==> src/rtl/gpio_pkg.sv <==
// Shared constants for the GPIO APB master: FSM state encodings and register-bank addresses.
package gpio_pkg;

    localparam logic [1:0] ST_IDLE   = 2'd0;
    localparam logic [1:0] ST_SETUP  = 2'd1;
    localparam logic [1:0] ST_ACCESS = 2'd2;

    localparam logic [2:0] ADDR_OE = 3'd0;
    localparam logic [2:0] ADDR_PU = 3'd1;
    localparam logic [2:0] ADDR_PD = 3'd2;
    localparam logic [2:0] ADDR_A  = 3'd3;
    localparam logic [2:0] ADDR_Y  = 3'd4;

endpackage

==> src/rtl/rr_arb2.sv <==
// Two-way round-robin arbiter; 'last' remembers the most recently granted port and
// doubles as the owner of the transfer in flight.
module rr_arb2 (
    input  logic       pclk,
    input  logic       presetn,
    input  logic [1:0] req,
    input  logic       advance,
    output logic [1:0] grant,
    output logic       last
);

    // On a tie the port that was not served last wins.
    always_comb begin
        grant = 2'b00;
        case (req)
            2'b01:   grant = 2'b01;
            2'b10:   grant = 2'b10;
            2'b11:   grant = last ? 2'b01 : 2'b10;
            default: grant = 2'b00;
        endcase
    end

    always_ff @(posedge pclk or negedge presetn) begin
        if (!presetn)
            last <= 1'b1;
        else if (advance && (|req))
            last <= grant[1];
    end

endmodule

==> src/rtl/gpio_apb_arbiter.sv <==
// Two-requester APB master sharing the GPIO register bank: round-robin grant, SETUP/ACCESS
// sequencing, wait-state timeout abort and per-port done/err/rdata return.
module gpio_apb_arbiter
    import gpio_pkg::*;
#(
    parameter int DATA_WIDTH  = 8,
    parameter int ADDR_WIDTH  = 3,
    parameter int TIMEOUT_CYC = 15
) (
    input  logic                  pclk,
    input  logic                  presetn,
    input  logic                  r0_req,
    input  logic                  r0_write,
    input  logic [ADDR_WIDTH-1:0] r0_addr,
    input  logic [DATA_WIDTH-1:0] r0_wdata,
    output logic                  r0_done,
    output logic                  r0_err,
    output logic [DATA_WIDTH-1:0] r0_rdata,
    input  logic                  r1_req,
    input  logic                  r1_write,
    input  logic [ADDR_WIDTH-1:0] r1_addr,
    input  logic [DATA_WIDTH-1:0] r1_wdata,
    output logic                  r1_done,
    output logic                  r1_err,
    output logic [DATA_WIDTH-1:0] r1_rdata,
    output logic                  m_psel,
    output logic                  m_penable,
    output logic                  m_pwrite,
    output logic [ADDR_WIDTH-1:0] m_paddr,
    output logic [DATA_WIDTH-1:0] m_pwdata,
    input  logic [DATA_WIDTH-1:0] m_prdata,
    input  logic                  m_pready,
    output logic                  busy
);

    localparam int CNT_W = (TIMEOUT_CYC > 0) ? $clog2(TIMEOUT_CYC + 1) : 1;
    localparam logic [CNT_W-1:0] TMO_LAST = CNT_W'((TIMEOUT_CYC > 0) ? TIMEOUT_CYC - 1 : 0);

    logic [1:0]       state;
    logic [1:0]       req;
    logic [1:0]       grant;
    logic             owner;
    logic             advance;
    logic [CNT_W-1:0] tmo_cnt;
    logic             tmo_hit;

    assign req     = {r1_req, r0_req};
    assign advance = (state == ST_IDLE) && (|req);
    assign tmo_hit = (TIMEOUT_CYC != 0) && (tmo_cnt == TMO_LAST);

    rr_arb2 u_arb (
        .pclk    (pclk),
        .presetn (presetn),
        .req     (req),
        .advance (advance),
        .grant   (grant),
        .last    (owner)
    );

    // Owner is the arbiter's last-granted port, stable from SETUP until the return to IDLE.
    // A ready slave in the final allowed ACCESS cycle still completes normally.
    always_ff @(posedge pclk or negedge presetn) begin
        if (!presetn) begin
            state     <= ST_IDLE;
            m_psel    <= 1'b0;
            m_penable <= 1'b0;
            m_pwrite  <= 1'b0;
            m_paddr   <= '0;
            m_pwdata  <= '0;
            busy      <= 1'b0;
            tmo_cnt   <= '0;
            r0_done   <= 1'b0;
            r0_err    <= 1'b0;
            r0_rdata  <= '0;
            r1_done   <= 1'b0;
            r1_err    <= 1'b0;
            r1_rdata  <= '0;
        end else begin
            r0_done <= 1'b0;
            r0_err  <= 1'b0;
            r1_done <= 1'b0;
            r1_err  <= 1'b0;
            case (state)
                ST_IDLE: begin
                    if (advance) begin
                        state   <= ST_SETUP;
                        m_psel  <= 1'b1;
                        busy    <= 1'b1;
                        tmo_cnt <= '0;
                        if (grant[1]) begin
                            m_pwrite <= r1_write;
                            m_paddr  <= r1_addr;
                            m_pwdata <= r1_wdata;
                        end else if (grant[0]) begin
                            m_pwrite <= r0_write;
                            m_paddr  <= r0_addr;
                            m_pwdata <= r0_wdata;
                        end
                    end
                end
                ST_SETUP: begin
                    state     <= ST_ACCESS;
                    m_penable <= 1'b1;
                end
                ST_ACCESS: begin
                    if (m_pready || tmo_hit) begin
                        state     <= ST_IDLE;
                        m_psel    <= 1'b0;
                        m_penable <= 1'b0;
                        busy      <= 1'b0;
                        if (owner) begin
                            r1_done <= 1'b1;
                            r1_err  <= !m_pready;
                            if (!m_pready)
                                r1_rdata <= '0;
                            else if (!m_pwrite)
                                r1_rdata <= m_prdata;
                        end else begin
                            r0_done <= 1'b1;
                            r0_err  <= !m_pready;
                            if (!m_pready)
                                r0_rdata <= '0;
                            else if (!m_pwrite)
                                r0_rdata <= m_prdata;
                        end
                    end else begin
                        tmo_cnt <= tmo_cnt + CNT_W'(1);
                    end
                end
                default: state <= ST_IDLE;
            endcase
        end
    end

endmodule
==> config.mk <==
export PLATFORM = asap7
export DESIGN_NAME = gpio_apb_arbiter
export DESIGN_NICKNAME = d
export VERILOG_FILES = /design/src/rtl/gpio_pkg.sv /design/src/rtl/rr_arb2.sv /design/src/rtl/gpio_apb_arbiter.sv
export SDC_FILE = /design/constraint.sdc
export NUM_CORES = 1
export LEC_CHECK = 0
export BUFFER_PORTS_ARGS = -buffer_cell BUFx2_ASAP7_75t_R
export CAP_MARGIN = 10
export CORE_ASPECT_RATIO = 1.1
export CORE_MARGIN = 1
export CORE_UTILIZATION = 56
export CORNER = TC
export CTS_CLUSTER_DIAMETER = 8
export CTS_CLUSTER_SIZE = 14
export DETAILED_ROUTE_END_ITERATION = 10
export PLACE_DENSITY = 0.87
export SYNTH_ARGS = -nofsm -noshare
export SYNTH_HDL_FRONTEND = slang
export SYNTH_HIERARCHICAL = 1
export SYNTH_MINIMUM_KEEP_SIZE = 0
export SYNTH_SLANG_ARGS = --single-unit
export TNS_END_PERCENT = 20
==> constraint.sdc <==
# times in ps, capacitances in fF
create_clock -name pclk -period 400 [get_ports pclk]
set_input_delay 20 -clock pclk [delete_from_list [all_inputs] [get_ports pclk]]
set_output_delay 20 -clock pclk [all_outputs]
set_load 5 [all_outputs]
# Yosys cells after proc, flatten, opt, wreduce, memory -nomap -nowiden
# Index checks and enable logic that the tools add are counted.
[totals] memories=0 register_bits=41 rom_bits=0 in_bits=37 output_inout_bits=35 wordCells=74 ramBits=0 latchBits=0
[classes] n_bitwise=1 n_shift=0 n_div=0 n_reduce_logical=16 eq_ne=10 n_mux=32 n_addsub=1 multipliers=0 n_lt_le_gt_ge=0
[op_table] cell="$mux W8" count=4
[op_table] cell="$mux W1" count=16
[op_table] cell="$pmux W2 S3" count=2
[op_table] cell="$reduce_and A3 Y1" count=3
[op_table] cell="$mux W4" count=2
[op_table] cell="$pmux W4 S2" count=1
[op_table] cell="$reduce_and A4 Y1" count=2
[op_table] cell="$eq A2 B2 Y1 const B" count=3
[op_table] cell="$mux W2" count=3
[op_table] cell="$mux W3" count=2
[op_table] cell="$ne A2 B2 Y1 const B" count=3
[op_table] cell="$reduce_bool A2 Y1" count=3
[op_table] cell="$add A4 B1 Y4 const B" count=1
[op_table] cell="$eq A2 B1 Y1 const B" count=2
[op_table] cell="$eq A4 B4 Y1 const B" count=1
[op_table] cell="$pmux W1 S2" count=2
[op_table] cell="$reduce_and A2 Y1" count=2
[op_table] cell="$logic_and A1 B1 Y1" count=2
[op_table] cell="$logic_not A2 Y1" count=1
[op_table] cell="$ne A2 B1 Y1 const B" count=1
[op_table] cell="$reduce_or A2 Y1" count=1
[op_table] cell="$logic_not A1 Y1" count=1
[op_table] cell="$logic_or A1 B1 Y1" count=1
[op_table] cell="$not A1 Y1" count=1

# Depth between registers and ports, before layout
# Gate-level depths: netlist of run 1.
[depth] word_depth=4 mapped_depth=7 mapped_depth_nobuf=5

# Modules after synthesis
# Netlist of run 1, hierarchy kept.
[by_module_without_submodules] module="gpio_apb_arbiter" cells_per_inst=212 area_each_um2=29.568 seq_area_each_um2=15.163 instances=1
[by_module_without_submodules] module="rr_arb2" cells_per_inst=9 area_each_um2=1.021 seq_area_each_um2=0.379 instances=1

# Worst setup path after synthesis of run 1
# Ideal clock, no wire load.
[synth_timing] path_kind="reg-to-reg" start="register u_arb.last" end="register m_paddr[0]" n_path_buf=3 required_time_ps=374.2 arrival_ps=230.2 stages_incl_launch_ff=7 slack_ps=144.0 cell_sequence="DFFASRHQNx1 OA21x2 BUFx6f BUFx2 OAI21x1 BUFx2 AOI21x1"
[synth_between] elab_chain_cells=4 word_cells_on_any_way=5 cone_classes="mux: 3; reduce/logical: 2"
[synth_rtl] element="start: declaration" line="rr_arb2.sv:9" text="output logic last"
[synth_rtl] element="start signal: assignment" line="rr_arb2.sv:27" text="last <= grant[1];"
[synth_rtl] element="$mux W2 *" line="rr_arb2.sv:18" text="2'b11: grant = last ? 2'b01 : 2'b10;"
[synth_rtl] element="$pmux W2 S3 *" line="rr_arb2.sv:15" text="case (req)"
[synth_rtl] element="net grant[1]" line="gpio_apb_arbiter.sv:41" text="logic [1:0] grant;"
[synth_rtl] element="$reduce_bool A2 Y1 (no line)"
[synth_rtl] element="$reduce_and A3 Y1 (no line)"
[synth_rtl] element="end signal: assignment" line="gpio_apb_arbiter.sv:92" text="m_paddr <= r1_addr;"
[synth_rtl] element="end signal: assignment" line="gpio_apb_arbiter.sv:96" text="m_paddr <= r0_addr;"
[synth_rtl] element="end: declaration" line="gpio_apb_arbiter.sv:29" text="output logic [ADDR_WIDTH-1:0] m_paddr,"
# The timed path passes the listed nets; every way through them passes the cells marked *.
# A chain may end at the register's enable or synchronous reset.

# Worst setup path in the final report of run 1
[layout_timing] start="register u_arb.last" end="register m_paddr[1]"
# Same word-level chain as after synthesis.

==> results.sh, run 1 <==
export IMPL_cp_slowest_stage_delay_ps=81
export IMPL_p_clk_frac=0.122
export IMPL_grt_max_degree=42
export IMPL_critPathLaunch="u_arb/last$_DFFE_PN1P_"
export IMPL_synthToLayoutAreaGrowth_pct=34.6
export IMPL_p_int_w=0.000343
export IMPL_r2r_end="m_paddr[1]$_DFFE_PN0P_"
export IMPL_ys_seq_area_frac=0.508
export IMPL_rsz0062_at_grt="false"
export IMPL_setup_violations=0
export IMPL_fmax_mhz=3380
export IMPL_worst_pin_slew_ps=179
export IMPL_gp_congestion=0.540
export IMPL_place_hpwl_um=436
export IMPL_wl_m2_um=183
export IMPL_ys_types=25
export IMPL_grt_use_total=0.0890
export IMPL_port_buffers=71
export IMPL_worstSetupEndpointType="flop"
export IMPL_power_switching_w=0.000265
export IMPL_routed_wl_m3_um=305
export IMPL_post_place_cells=375
export IMPL_cts_buffer_depth=2
export IMPL_cts_tree="done"
export IMPL_setup_tns_ps=0
export IMPL_fin_crit_sh=0.740
export IMPL_arrival_ps=330
export IMPL_finClkSkew_ps=5.31
export IMPL_synthesis_yosys_warnings=33
export IMPL_n_antenna_cell=0
export IMPL_dieWidth_um=9.05
export IMPL_postCtsHoldBufs=33
export IMPL_r2r_setup_slack_ps=104
export IMPL_final_antenna_net_count=0
export IMPL_row_count=28
export IMPL_cts_setup_buffers=0
export IMPL_path_cells="OA21x2, OA21x2, OA211x2, BUFx2, AOI21x1"
export IMPL_nNetsFinal=397
export IMPL_m4WireLength_um=88
export IMPL_worstPathRequired_ps=434
export IMPL_min_path_type="in2reg"
export IMPL_slew_violations=0
export IMPL_firstDrtPassIters=4
export IMPL_die_h_um=9.75
export IMPL_clkTransAtPathRegs_ps=36
export IMPL_synth_seq_cells=41
export IMPL_crit_top_cell="OA21x2"
export IMPL_ir_worst_vdd_v=0.00313
export IMPL_slew_headroom=0.440
export IMPL_initial_core_util=0.576
export IMPL_core_um2=53.1
export IMPL_critPathSlowestCell="DFFASRHQNx1"
export IMPL_crit_path_start_kind="flop"
export IMPL_numClockSinks=41
export IMPL_worstSkewPairLatency_ps=53
export IMPL_layout_drive_gt1_share=0.393
export IMPL_status="completed"
export IMPL_h_tree_depth=2
export IMPL_r2r_worst_path_cells=5
export IMPL_comb_power_share=0.520
export IMPL_wirelength_um=605
export IMPL_netlist_instances=221
export IMPL_clockRootBuffer="BUFx2"
export IMPL_cap_violations=0
export IMPL_layout_commonest_cell="BUFx2"
export IMPL_critPathKind="reg2reg"
export IMPL_cts_resized=0
export IMPL_vias=2457
export IMPL_leakagePower_nw=27.4
export IMPL_via_per_inst=5.89
export IMPL_layout_common_cells="BUFx2, INVx1, DFFASRHQNx1, TIEHIx1, AO21x1"
export IMPL_r2r_start="u_arb/last$_DFFE_PN1P_"
export IMPL_grt_pass1_vias=2274
export IMPL_overflow=0
export IMPL_syn_area_per_cell_um2=0.138
export IMPL_min_period_ps=296
export IMPL_fin_cells=417
export IMPL_power_per_cell_area_nw_per_um2=14800
export IMPL_switching_share=0.436
export IMPL_power_frac_seq=0.358
export IMPL_post_route_drc_count=0
export IMPL_syn_area_um2=30.6
export IMPL_hold_viol_final=0
export IMPL_grt_pass1_wl_um=1010
export IMPL_boundaryPins=72
export IMPL_wl_per_cell_um=1.45
export IMPL_first_iter_violations=70
export IMPL_path_max_fanout=26
export IMPL_crit_end="m_paddr[1]$_DFFE_PN0P_"
export IMPL_n_fill_cell=268
export IMPL_hold_path_cell_count=4
export IMPL_die_area_um2=88.2
export IMPL_cts_buffers=5
## through the flow
step	hold slack [ps]	cell area, µm²	worst slack [ps]	util	power, W
2_1_floorplan	-6.67	32.3	144	-	0.000465
3_3_place_gp	56.9	37.8	130	0.713	0.000522
3_5_place_dp	57.9	37.8	128	0.713	0.000526
4_1_cts	0.219	41.1	108	0.774	0.000608
5_1_grt	2.39	41.2	98.0	0.776	0.000629
6_report	3.94	41.2	104	0.776	0.000608
## layout make-up
cell class,instances,area (µm²),share of cell area
inverter,57,2.54,0.0616
timing repair buffer,105,7.65,0.186
clock buffer,8,0.846,0.0205
multi-input combinational,109,11.2,0.271
tie,41,1.79,0.0436
sequential,41,15.5,0.377
tap,56,1.63,0.0397
## power groups by stage
stage          sequential [W]  combinational, W  clock [W]
6_report             0.000217          0.000316  0.0000740
5_1_grt              0.000221          0.000330  0.0000782
4_1_cts              0.000217          0.000316  0.0000743
3_5_place_dp         0.000221          0.000304          0
3_3_place_gp         0.000221          0.000301          0
2_1_floorplan        0.000217          0.000247          0
## synth_stat cells (all sizes together)
| master | count | share of area |
|---|---|---|
| AO21 | 22 | 0.063 |
| AND2 | 5 | 0.014 |
| NAND3 | 2 | 0.010 |
| AO221 | 1 | 0.0048 |
| OR3 | 3 | 0.0086 |
| NOR2 | 3 | 0.0086 |
| DFFASRHQN | 41 | 0.51 |
| NAND2 | 15 | 0.043 |
| INV | 57 | 0.083 |
| OAI21 | 1 | 0.0038 |
| OA21 | 4 | 0.013 |
| AOI21 | 13 | 0.050 |
| AND3 | 3 | 0.0086 |
| TIEHI | 2 | 0.0029 |
| BUF | 12 | 0.041 |
| AO32 | 1 | 0.0038 |
| AO22 | 1 | 0.0043 |
| AND4 | 18 | 0.060 |
| OA211 | 16 | 0.061 |
| AO31 | 1 | 0.0076 |
## cell families (layout without fill, tap and decap cells)
| kind of cell | count (synthesis) | in the layout | share of synthesized area |
|---|---|---|---|
| compound gates | 60 | 60 | 0.212 |
| simple gates | 49 | 49 | 0.153 |
| other cells | 2 | 41 | 0.00286 |
| flops | 41 | 41 | 0.508 |
| buf+inv | 69 | 170 | 0.124 |
## per-layer routing
| layer | track usage | share of wire |
|---|---|---|
| M4 | 0.0498 | 0.15 |
| M6 | 0 | 0 |
| M3 | 0.177 | 0.50 |
| M7 | 0 | 0 |
| M2 | 0.183 | 0.30 |
| M5 | 0.0281 | 0.045 |
## sequential cells by signal (all words and copies together), names as in the netlist
name and cells:
r0_err 1, m_paddr 3, r0_done 1, state 2, tmo_cnt 4, m_pwdata 8, r1_done 1, m_penable 1
r1_err 1, r0_rdata 8, u_arb/last 1, m_pwrite 1, busy 1, r1_rdata 8
## critical path, delay by kind of cell (launching register included)
kind | cells | cell delay (ps)
AO/OA/AOI/OAI | 4 | 172
flip-flops | 1 | 81
buffers and inverters | 1 | 21
## worst min path at each step
stage | start | end
CTS | r1_wdata[4] | m_pwdata[4]$_DFFE_PN0P_
global placement | presetn | busy$_DFFE_PN0P_
finish | r1_wdata[1] | m_pwdata[1]$_DFFE_PN0P_
global route | r1_wdata[1] | m_pwdata[1]$_DFFE_PN0P_
detailed placement | m_paddr[0]$_DFFE_PN0P_ | m_paddr[0]$_DFFE_PN0P_
floorplan | presetn | u_arb/last$_DFFE_PN1P_
No activity file was read; power rests on OpenSTA's default activity.
==> inputs of run 2 (changes only) <==
--- a/config.mk
+++ b/config.mk
@@ -9,12 +9,12 @@
 export CAP_MARGIN = 10
 export CORE_ASPECT_RATIO = 1.1
 export CORE_MARGIN = 1
-export CORE_UTILIZATION = 56
+export CORE_UTILIZATION = 47
 export CORNER = TC
 export CTS_CLUSTER_DIAMETER = 8
 export CTS_CLUSTER_SIZE = 14
 export DETAILED_ROUTE_END_ITERATION = 10
-export PLACE_DENSITY = 0.87
+export PLACE_DENSITY = 0.78
 export SYNTH_ARGS = -nofsm -noshare
 export SYNTH_HDL_FRONTEND = slang
 export SYNTH_HIERARCHICAL = 1
==> constraint.sdc (replaced) <==
# times in ps, capacitances in fF
create_clock -name pclk -period 260 [get_ports pclk]
set_input_delay 13 -clock pclk [delete_from_list [all_inputs] [get_ports pclk]]
set_output_delay 13 -clock pclk [all_outputs]
set_load 5 [all_outputs]
==> run 2 against run 1 <==
Against the previous run:
- total power rose by 58%
- sequential power rose by 52%
- wire length rose by 4.1%
- largest cell class unchanged
- fmax rose by 16%
==> results.sh, run 2 (synthesized netlist as in run 1, its figures left out) <==
export IMPL_status="completed"
export IMPL_n_fill_cell=330
export IMPL_worstSetupEndpointType="flop"
export IMPL_worstSkewPairLatency_ps=54
export IMPL_cts_tree="done"
export IMPL_overflow=0
export IMPL_nNetsFinal=419
export IMPL_worst_pin_slew_ps=127
export IMPL_cts_buffer_depth=2
export IMPL_finClkSkew_ps=4.58
export IMPL_via_per_inst=5.56
export IMPL_first_iter_violations=46
export IMPL_layout_drive_gt1_share=0.428
export IMPL_place_hpwl_um=464
export IMPL_final_antenna_net_count=0
export IMPL_firstDrtPassIters=4
export IMPL_synthToLayoutAreaGrowth_pct=40.5
export IMPL_core_um2=63.7
export IMPL_grt_use_total=0.0795
export IMPL_port_buffers=71
export IMPL_critPathSlowestCell="DFFASRHQNx1"
export IMPL_dieWidth_um=9.69
export IMPL_setup_slack_ps=5.92
export IMPL_crit_top_cell="OA211x2"
export IMPL_row_count=31
export IMPL_post_route_util=0.674
export IMPL_min_path_type="in2reg"
export IMPL_cp_slowest_stage_delay_ps=80
export IMPL_path_cells="OA211x2, OA21x2, OA211x2, AOI21x1, BUFx2"
export IMPL_arrival_ps=294
export IMPL_grt_max_degree=26
export IMPL_power_per_cell_area_nw_per_um2=22400
export IMPL_fin_crit_sh=0.977
export IMPL_die_h_um=10.5
export IMPL_cap_violations=0
export IMPL_layout_commonest_cell="BUFx2"
export IMPL_n_antenna_cell=0
export IMPL_gp_congestion=0.535
export IMPL_numClockSinks=41
export IMPL_wirelength_um=630
export IMPL_hold_viol_final=0
export IMPL_post_route_drc_count=0
export IMPL_slew_headroom=0.603
export IMPL_worstPathRequired_ps=300
export IMPL_wl_per_cell_um=1.42
export IMPL_grt_pass1_vias=2433
export IMPL_place_ws_ps=25.0
export IMPL_crit_path_start_kind="flop"
export IMPL_min_period_ps=254
export IMPL_clkTransAtPathRegs_ps=36
export IMPL_layout_common_cells="BUFx2, INVx1, DFFASRHQNx1, TIEHIx1, AO21x1"
export IMPL_fmax_mhz=3940
export IMPL_grt_pass1_wl_um=1050
export IMPL_boundaryPins=72
export IMPL_vias=2472
export IMPL_h_tree_depth=2
export IMPL_leakagePower_nw=29.1
export IMPL_top_regs="m_pwdata: 8 flops, r0_rdata: 8 flops, r1_rdata: 8 flops"
export IMPL_critPathKind="reg2reg"
export IMPL_initial_core_util=0.480
export IMPL_clockRootBuffer="BUFx2"
export IMPL_ir_worst_vdd_v=0.00431
export IMPL_die_area_um2=101
export IMPL_slew_violations=0
export IMPL_path_max_fanout=12
export IMPL_setup_violations=0
export IMPL_cts_buffers=5
==> run 2: area by class of cell <==
class	instances	area (µm²)	area share
Sequential cell	41	15.5	0.362
Tie cell	41	1.79	0.0417
Multi-Input combinational cell	109	11.2	0.260
Timing Repair Buffer	127	9.43	0.220
Clock inverter	1	0.0729	0.00170
Clock buffer	7	0.612	0.0143
Tap cell	62	1.81	0.0421
Inverter	57	2.54	0.0590
==> run 2: path summary, 6_finish.rpt <==
check / start / end / slack, ps / cells past startpoint
worst min-delay path: m_prdata[1] / r1_rdata[1]$_DFFE_PN0P_ / 4 / 4
worst max register to register: state[1]$_DFFE_PN0P_ / m_paddr[2]$_DFFE_PN0P_ / 6 / 5
worst min register to register: m_pwdata[4]$_DFFE_PN0P_ / m_pwdata[4]$_DFFE_PN0P_ / 55 / 1
max in group asynchronous: presetn / r1_rdata[1]$_DFFE_PN0P_ / 191 / 5
min in group asynchronous: presetn / u_arb/last$_DFFE_PN1P_ / 10 / 5
worst max-delay path: state[1]$_DFFE_PN0P_ / m_paddr[2]$_DFFE_PN0P_ / 6 / 5
==> run 2: through the flow <==
stage               setup TNS [ps]  cell area (µm²)  hold WS, ps  std cells  power (W)
finish                           0             43.0         3.77        445   0.000962
floorplan                        0             32.3        -13.7        260   0.000715
global route                -0.574             43.0        0.471        445   0.000998
detailed placement               0             38.8         36.0        390   0.000832
CTS                              0             42.6         2.58        441   0.000960
global placement                 0             38.8         35.4        390   0.000826
==> run 2: layer usage <==
layer,global-route usage,wire length (µm)
M7,0,0
M6,0,0
M5,0.0191,18
M4,0.0453,80
M3,0.167,316
M2,0.156,215
==> run 2: where the power goes <==
group / switching, W / total (W) / leakage (nW) / internal, W
logic: 0.000314 / 0.000534 / 21.4 / 0.000220
clock network: 0.0000600 / 0.0000978 / 0.725 / 0.0000378
registers: 0.0000447 / 0.000330 / 6.96 / 0.000285
total: 0.000419 / 0.000962 / 29.1 / 0.000543
==> run 2: repair_timing <==
action,4_1_cts,5_1_grt
resized for setup,0,1
endpoints found under the hold margin,58,4
endpoints found under the setup margin,0,9
setup buffers,0,1
hold buffers,43,3
==> run 2: worst max-delay path: cells and delay by family (launching register included) <==
family	cells	cell delay, ps
compound gates	4	136
buf+inv	1	22
flops	1	80
==> inputs of run 3 (changes only) <==
--- a/config.mk
+++ b/config.mk
@@ -5,16 +5,17 @@
 export SDC_FILE = /design/constraint.sdc
 export NUM_CORES = 1
 export LEC_CHECK = 0
+export ABC_AREA = 1
 export BUFFER_PORTS_ARGS = -buffer_cell BUFx2_ASAP7_75t_R
 export CAP_MARGIN = 10
 export CORE_ASPECT_RATIO = 1.1
 export CORE_MARGIN = 1
-export CORE_UTILIZATION = 47
+export CORE_UTILIZATION = 49
 export CORNER = TC
 export CTS_CLUSTER_DIAMETER = 8
 export CTS_CLUSTER_SIZE = 14
 export DETAILED_ROUTE_END_ITERATION = 10
-export PLACE_DENSITY = 0.78
+export PLACE_DENSITY = 0.82
 export SYNTH_ARGS = -nofsm -noshare
 export SYNTH_HDL_FRONTEND = slang
 export SYNTH_HIERARCHICAL = 1
==> run 3 against run 2 <==
Against the previous run:
- non-clock buffer count down 18
- clock power down 4.7%
- synthesized area up 17%
- setup slack better by 1.3 ps
- die area up 9.7%
- combinational power up 8.4%
- sequential power down 3%
- critical endpoint is now tmo_cnt[3]$_DFFE_PN0P_
==> results.sh, run 3 <==
export IMPL_port_buffers=71
export IMPL_hp_start="r1_req"
export IMPL_synthArstFlopShare=1.00
export IMPL_grt_use_total=0.0815
export IMPL_critPathSlowestCell="DFFASRHQNx1"
export IMPL_synth_area_leaders="DFFASRHQNx1, OAI21x1, NAND3x1, NAND2x1, AND2x2"
export IMPL_n_fill_cell=396
export IMPL_row_count=32
export IMPL_crit_path_start_kind="flop"
export IMPL_crit_buf_inv=1
export IMPL_post_place_cells=419
export IMPL_yosysTopAreaCell="DFFASRHQNx1"
export IMPL_worstSkewPairLatency_ps=56
export IMPL_first_iter_violations=60
export IMPL_critPathLaunch="tmo_cnt[3]$_DFFE_PN0P_"
export IMPL_clkTransAtPathRegs_ps=41
export IMPL_path_max_fanout=5
export IMPL_layout_commonest_cell="BUFx2"
export IMPL_ys_types=23
export IMPL_wirelength_um=702
export IMPL_worstSetupEndpointType="flop"
export IMPL_slew_headroom=0.580
export IMPL_final_antenna_net_count=0
export IMPL_syn_area_um2=35.8
export IMPL_setup_violations=0
export IMPL_worstPathRequired_ps=302
export IMPL_netlist_instances=249
export IMPL_yosys_area_top_type_share=0.434
export IMPL_fin_cells=460
export IMPL_grt_pass1_wl_um=1170
export IMPL_die_h_um=11.0
export IMPL_path_cells="NOR2x1, INVx1, OAI21x1, OAI21x1, AND2x4, OAI21x1"
export IMPL_dieWidth_um=10.1
export IMPL_synthTopCellsByCount="DFFASRHQNx1, INVx1, OAI21x1"
export IMPL_firstDrtPassIters=2
export IMPL_overflow=0
export IMPL_post_route_drc_count=0
export IMPL_synth_flop_cell="DFFASRHQNx1"
export IMPL_cts_tree="done"
export IMPL_cts_buffers=5
export IMPL_gp_congestion=0.529
export IMPL_initial_core_util=0.511
export IMPL_wl_per_cell_um=1.53
export IMPL_hold_viol_final=0
export IMPL_ir_worst_vdd_v=0.00375
export IMPL_worst_pin_slew_ps=134
export IMPL_grt_pass1_vias=2561
export IMPL_slew_violations=0
export IMPL_ys_seq_area_frac=0.434
export IMPL_die_area_um2=111
export IMPL_min_path_type="in2reg"
export IMPL_nNetsFinal=432
export IMPL_post_route_util=0.674
export IMPL_arrival_ps=295
export IMPL_status="completed"
export IMPL_place_hpwl_um=525
export IMPL_synthToLayoutAreaGrowth_pct=31.9
export IMPL_critPathKind="reg2reg"
export IMPL_leakagePower_nw=31.6
export IMPL_cap_violations=0
export IMPL_grt_max_degree=31
export IMPL_fmax_mhz=3960
export IMPL_r2r_start="tmo_cnt[3]$_DFFE_PN0P_"
export IMPL_power_per_cell_area_nw_per_um2=21000
export IMPL_vias=2542
export IMPL_rsz0062_at_grt="true"
export IMPL_clockRootBuffer="BUFx2"
export IMPL_synth_seq_cells=41
export IMPL_h_tree_depth=2
export IMPL_place_ws_ps=5.16
export IMPL_min_period_ps=253
export IMPL_layout_common_cells="BUFx2, INVx1, DFFASRHQNx1, TIEHIx1, OAI21x1"
export IMPL_fin_crit_sh=0.972
export IMPL_numClockSinks=41
export IMPL_setup_slack_ps=7.20
export IMPL_core_um2=70.0
export IMPL_crit_top_cell="OAI21x1"
export IMPL_finClkSkew_ps=5.38
export IMPL_setup_tns_ps=0
export IMPL_top_regs="m_pwdata: 8 flops, r0_rdata: 8 flops, r1_rdata: 8 flops"
export IMPL_boundaryPins=72
export IMPL_cts_buffer_depth=2
export IMPL_layout_drive_gt1_share=0.427
export IMPL_cp_slowest_stage_delay_ps=78
export IMPL_synthesis_yosys_warnings=33
export IMPL_n_antenna_cell=0
export IMPL_syn_area_per_cell_um2=0.144
export IMPL_crit_family="compound AO/OA/AOI/OAI gates"
export IMPL_via_per_inst=5.53
run 3: where the power goes:
part	total (W)	internal, W	switching (W)
Sequential	0.000319	0.000273	0.0000457
Clock	0.0000932	0.0000257	0.0000675
Combinational	0.000579	0.000199	0.000379
run 3: kinds of logic after synthesis:
family / synth area share
compound gates: 0.178
buf+inv: 0.0962
flops: 0.434
other cells: 0.00244
simple gates: 0.289
run 3: path summary, 6_finish.rpt:
check	cells past startpoint	slack, ps	end
max	6	7	tmo_cnt[3]$_DFFE_PN0P_
min reg2reg	1	53	m_pwdata[6]$_DFFE_PN0P_
min in group asynchronous	5	5	u_arb/last$_DFFE_PN1P_
max reg2reg	6	7	tmo_cnt[3]$_DFFE_PN0P_
max in group asynchronous	5	185	tmo_cnt[3]$_DFFE_PN0P_
min	4	2	state[0]$_DFFE_PN0P_
run 3: final cells by class:
| cell class | instances | area [µm²] | area share |
|---|---|---|---|
| Multi-Input combinational cell | 146 | 16.7 | 0.354 |
| Sequential cell | 41 | 15.5 | 0.329 |
| Timing Repair Buffer | 109 | 8.21 | 0.174 |
| Inverter | 51 | 2.45 | 0.0519 |
| Tap cell | 64 | 1.87 | 0.0395 |
| Tie cell | 41 | 1.79 | 0.0380 |
| Clock buffer | 5 | 0.365 | 0.00772 |
| Clock inverter | 3 | 0.262 | 0.00556 |
run 3: worst min-delay path: cells and delay by family:
family | cells | cell delay (ps)
compound gates | 1 | 20
buf+inv | 3 | 46
run 3: metrics by stage:
| step | instance area (µm²) | power [W] | hold WS [ps] |
|---|---|---|---|
| final | 47.2 | 0.000991 | 1.91 |
| after global routing | 47.2 | 0.00103 | 0.119 |
| after CTS | 47.1 | 0.000994 | 0.454 |
| after detailed placement | 44.1 | 0.000893 | 42.9 |
| after global placement | 44.1 | 0.000883 | 40.7 |
| after floorplan | 37.5 | 0.000779 | -13.7 |
run 3: what timing repair did:
| item | CTS | global route |
|---|---|---|
| setup endpoints to repair | 0 | 14 |
| endpoints found under the hold margin | 64 | 0 |
| resized for setup | 0 | 0 |
| hold buffers | 32 | 0 |
| setup buffers | 0 | 1 |
run 3: layer usage:
layer,global-route usage,routed length [µm],up-vias
M1,-,-,1011
M2,0.169,236,1352
M3,0.168,356,150
M4,0.0330,83,29
M5,0.0278,25,0
M6,0,0,0
M7,0,0,-
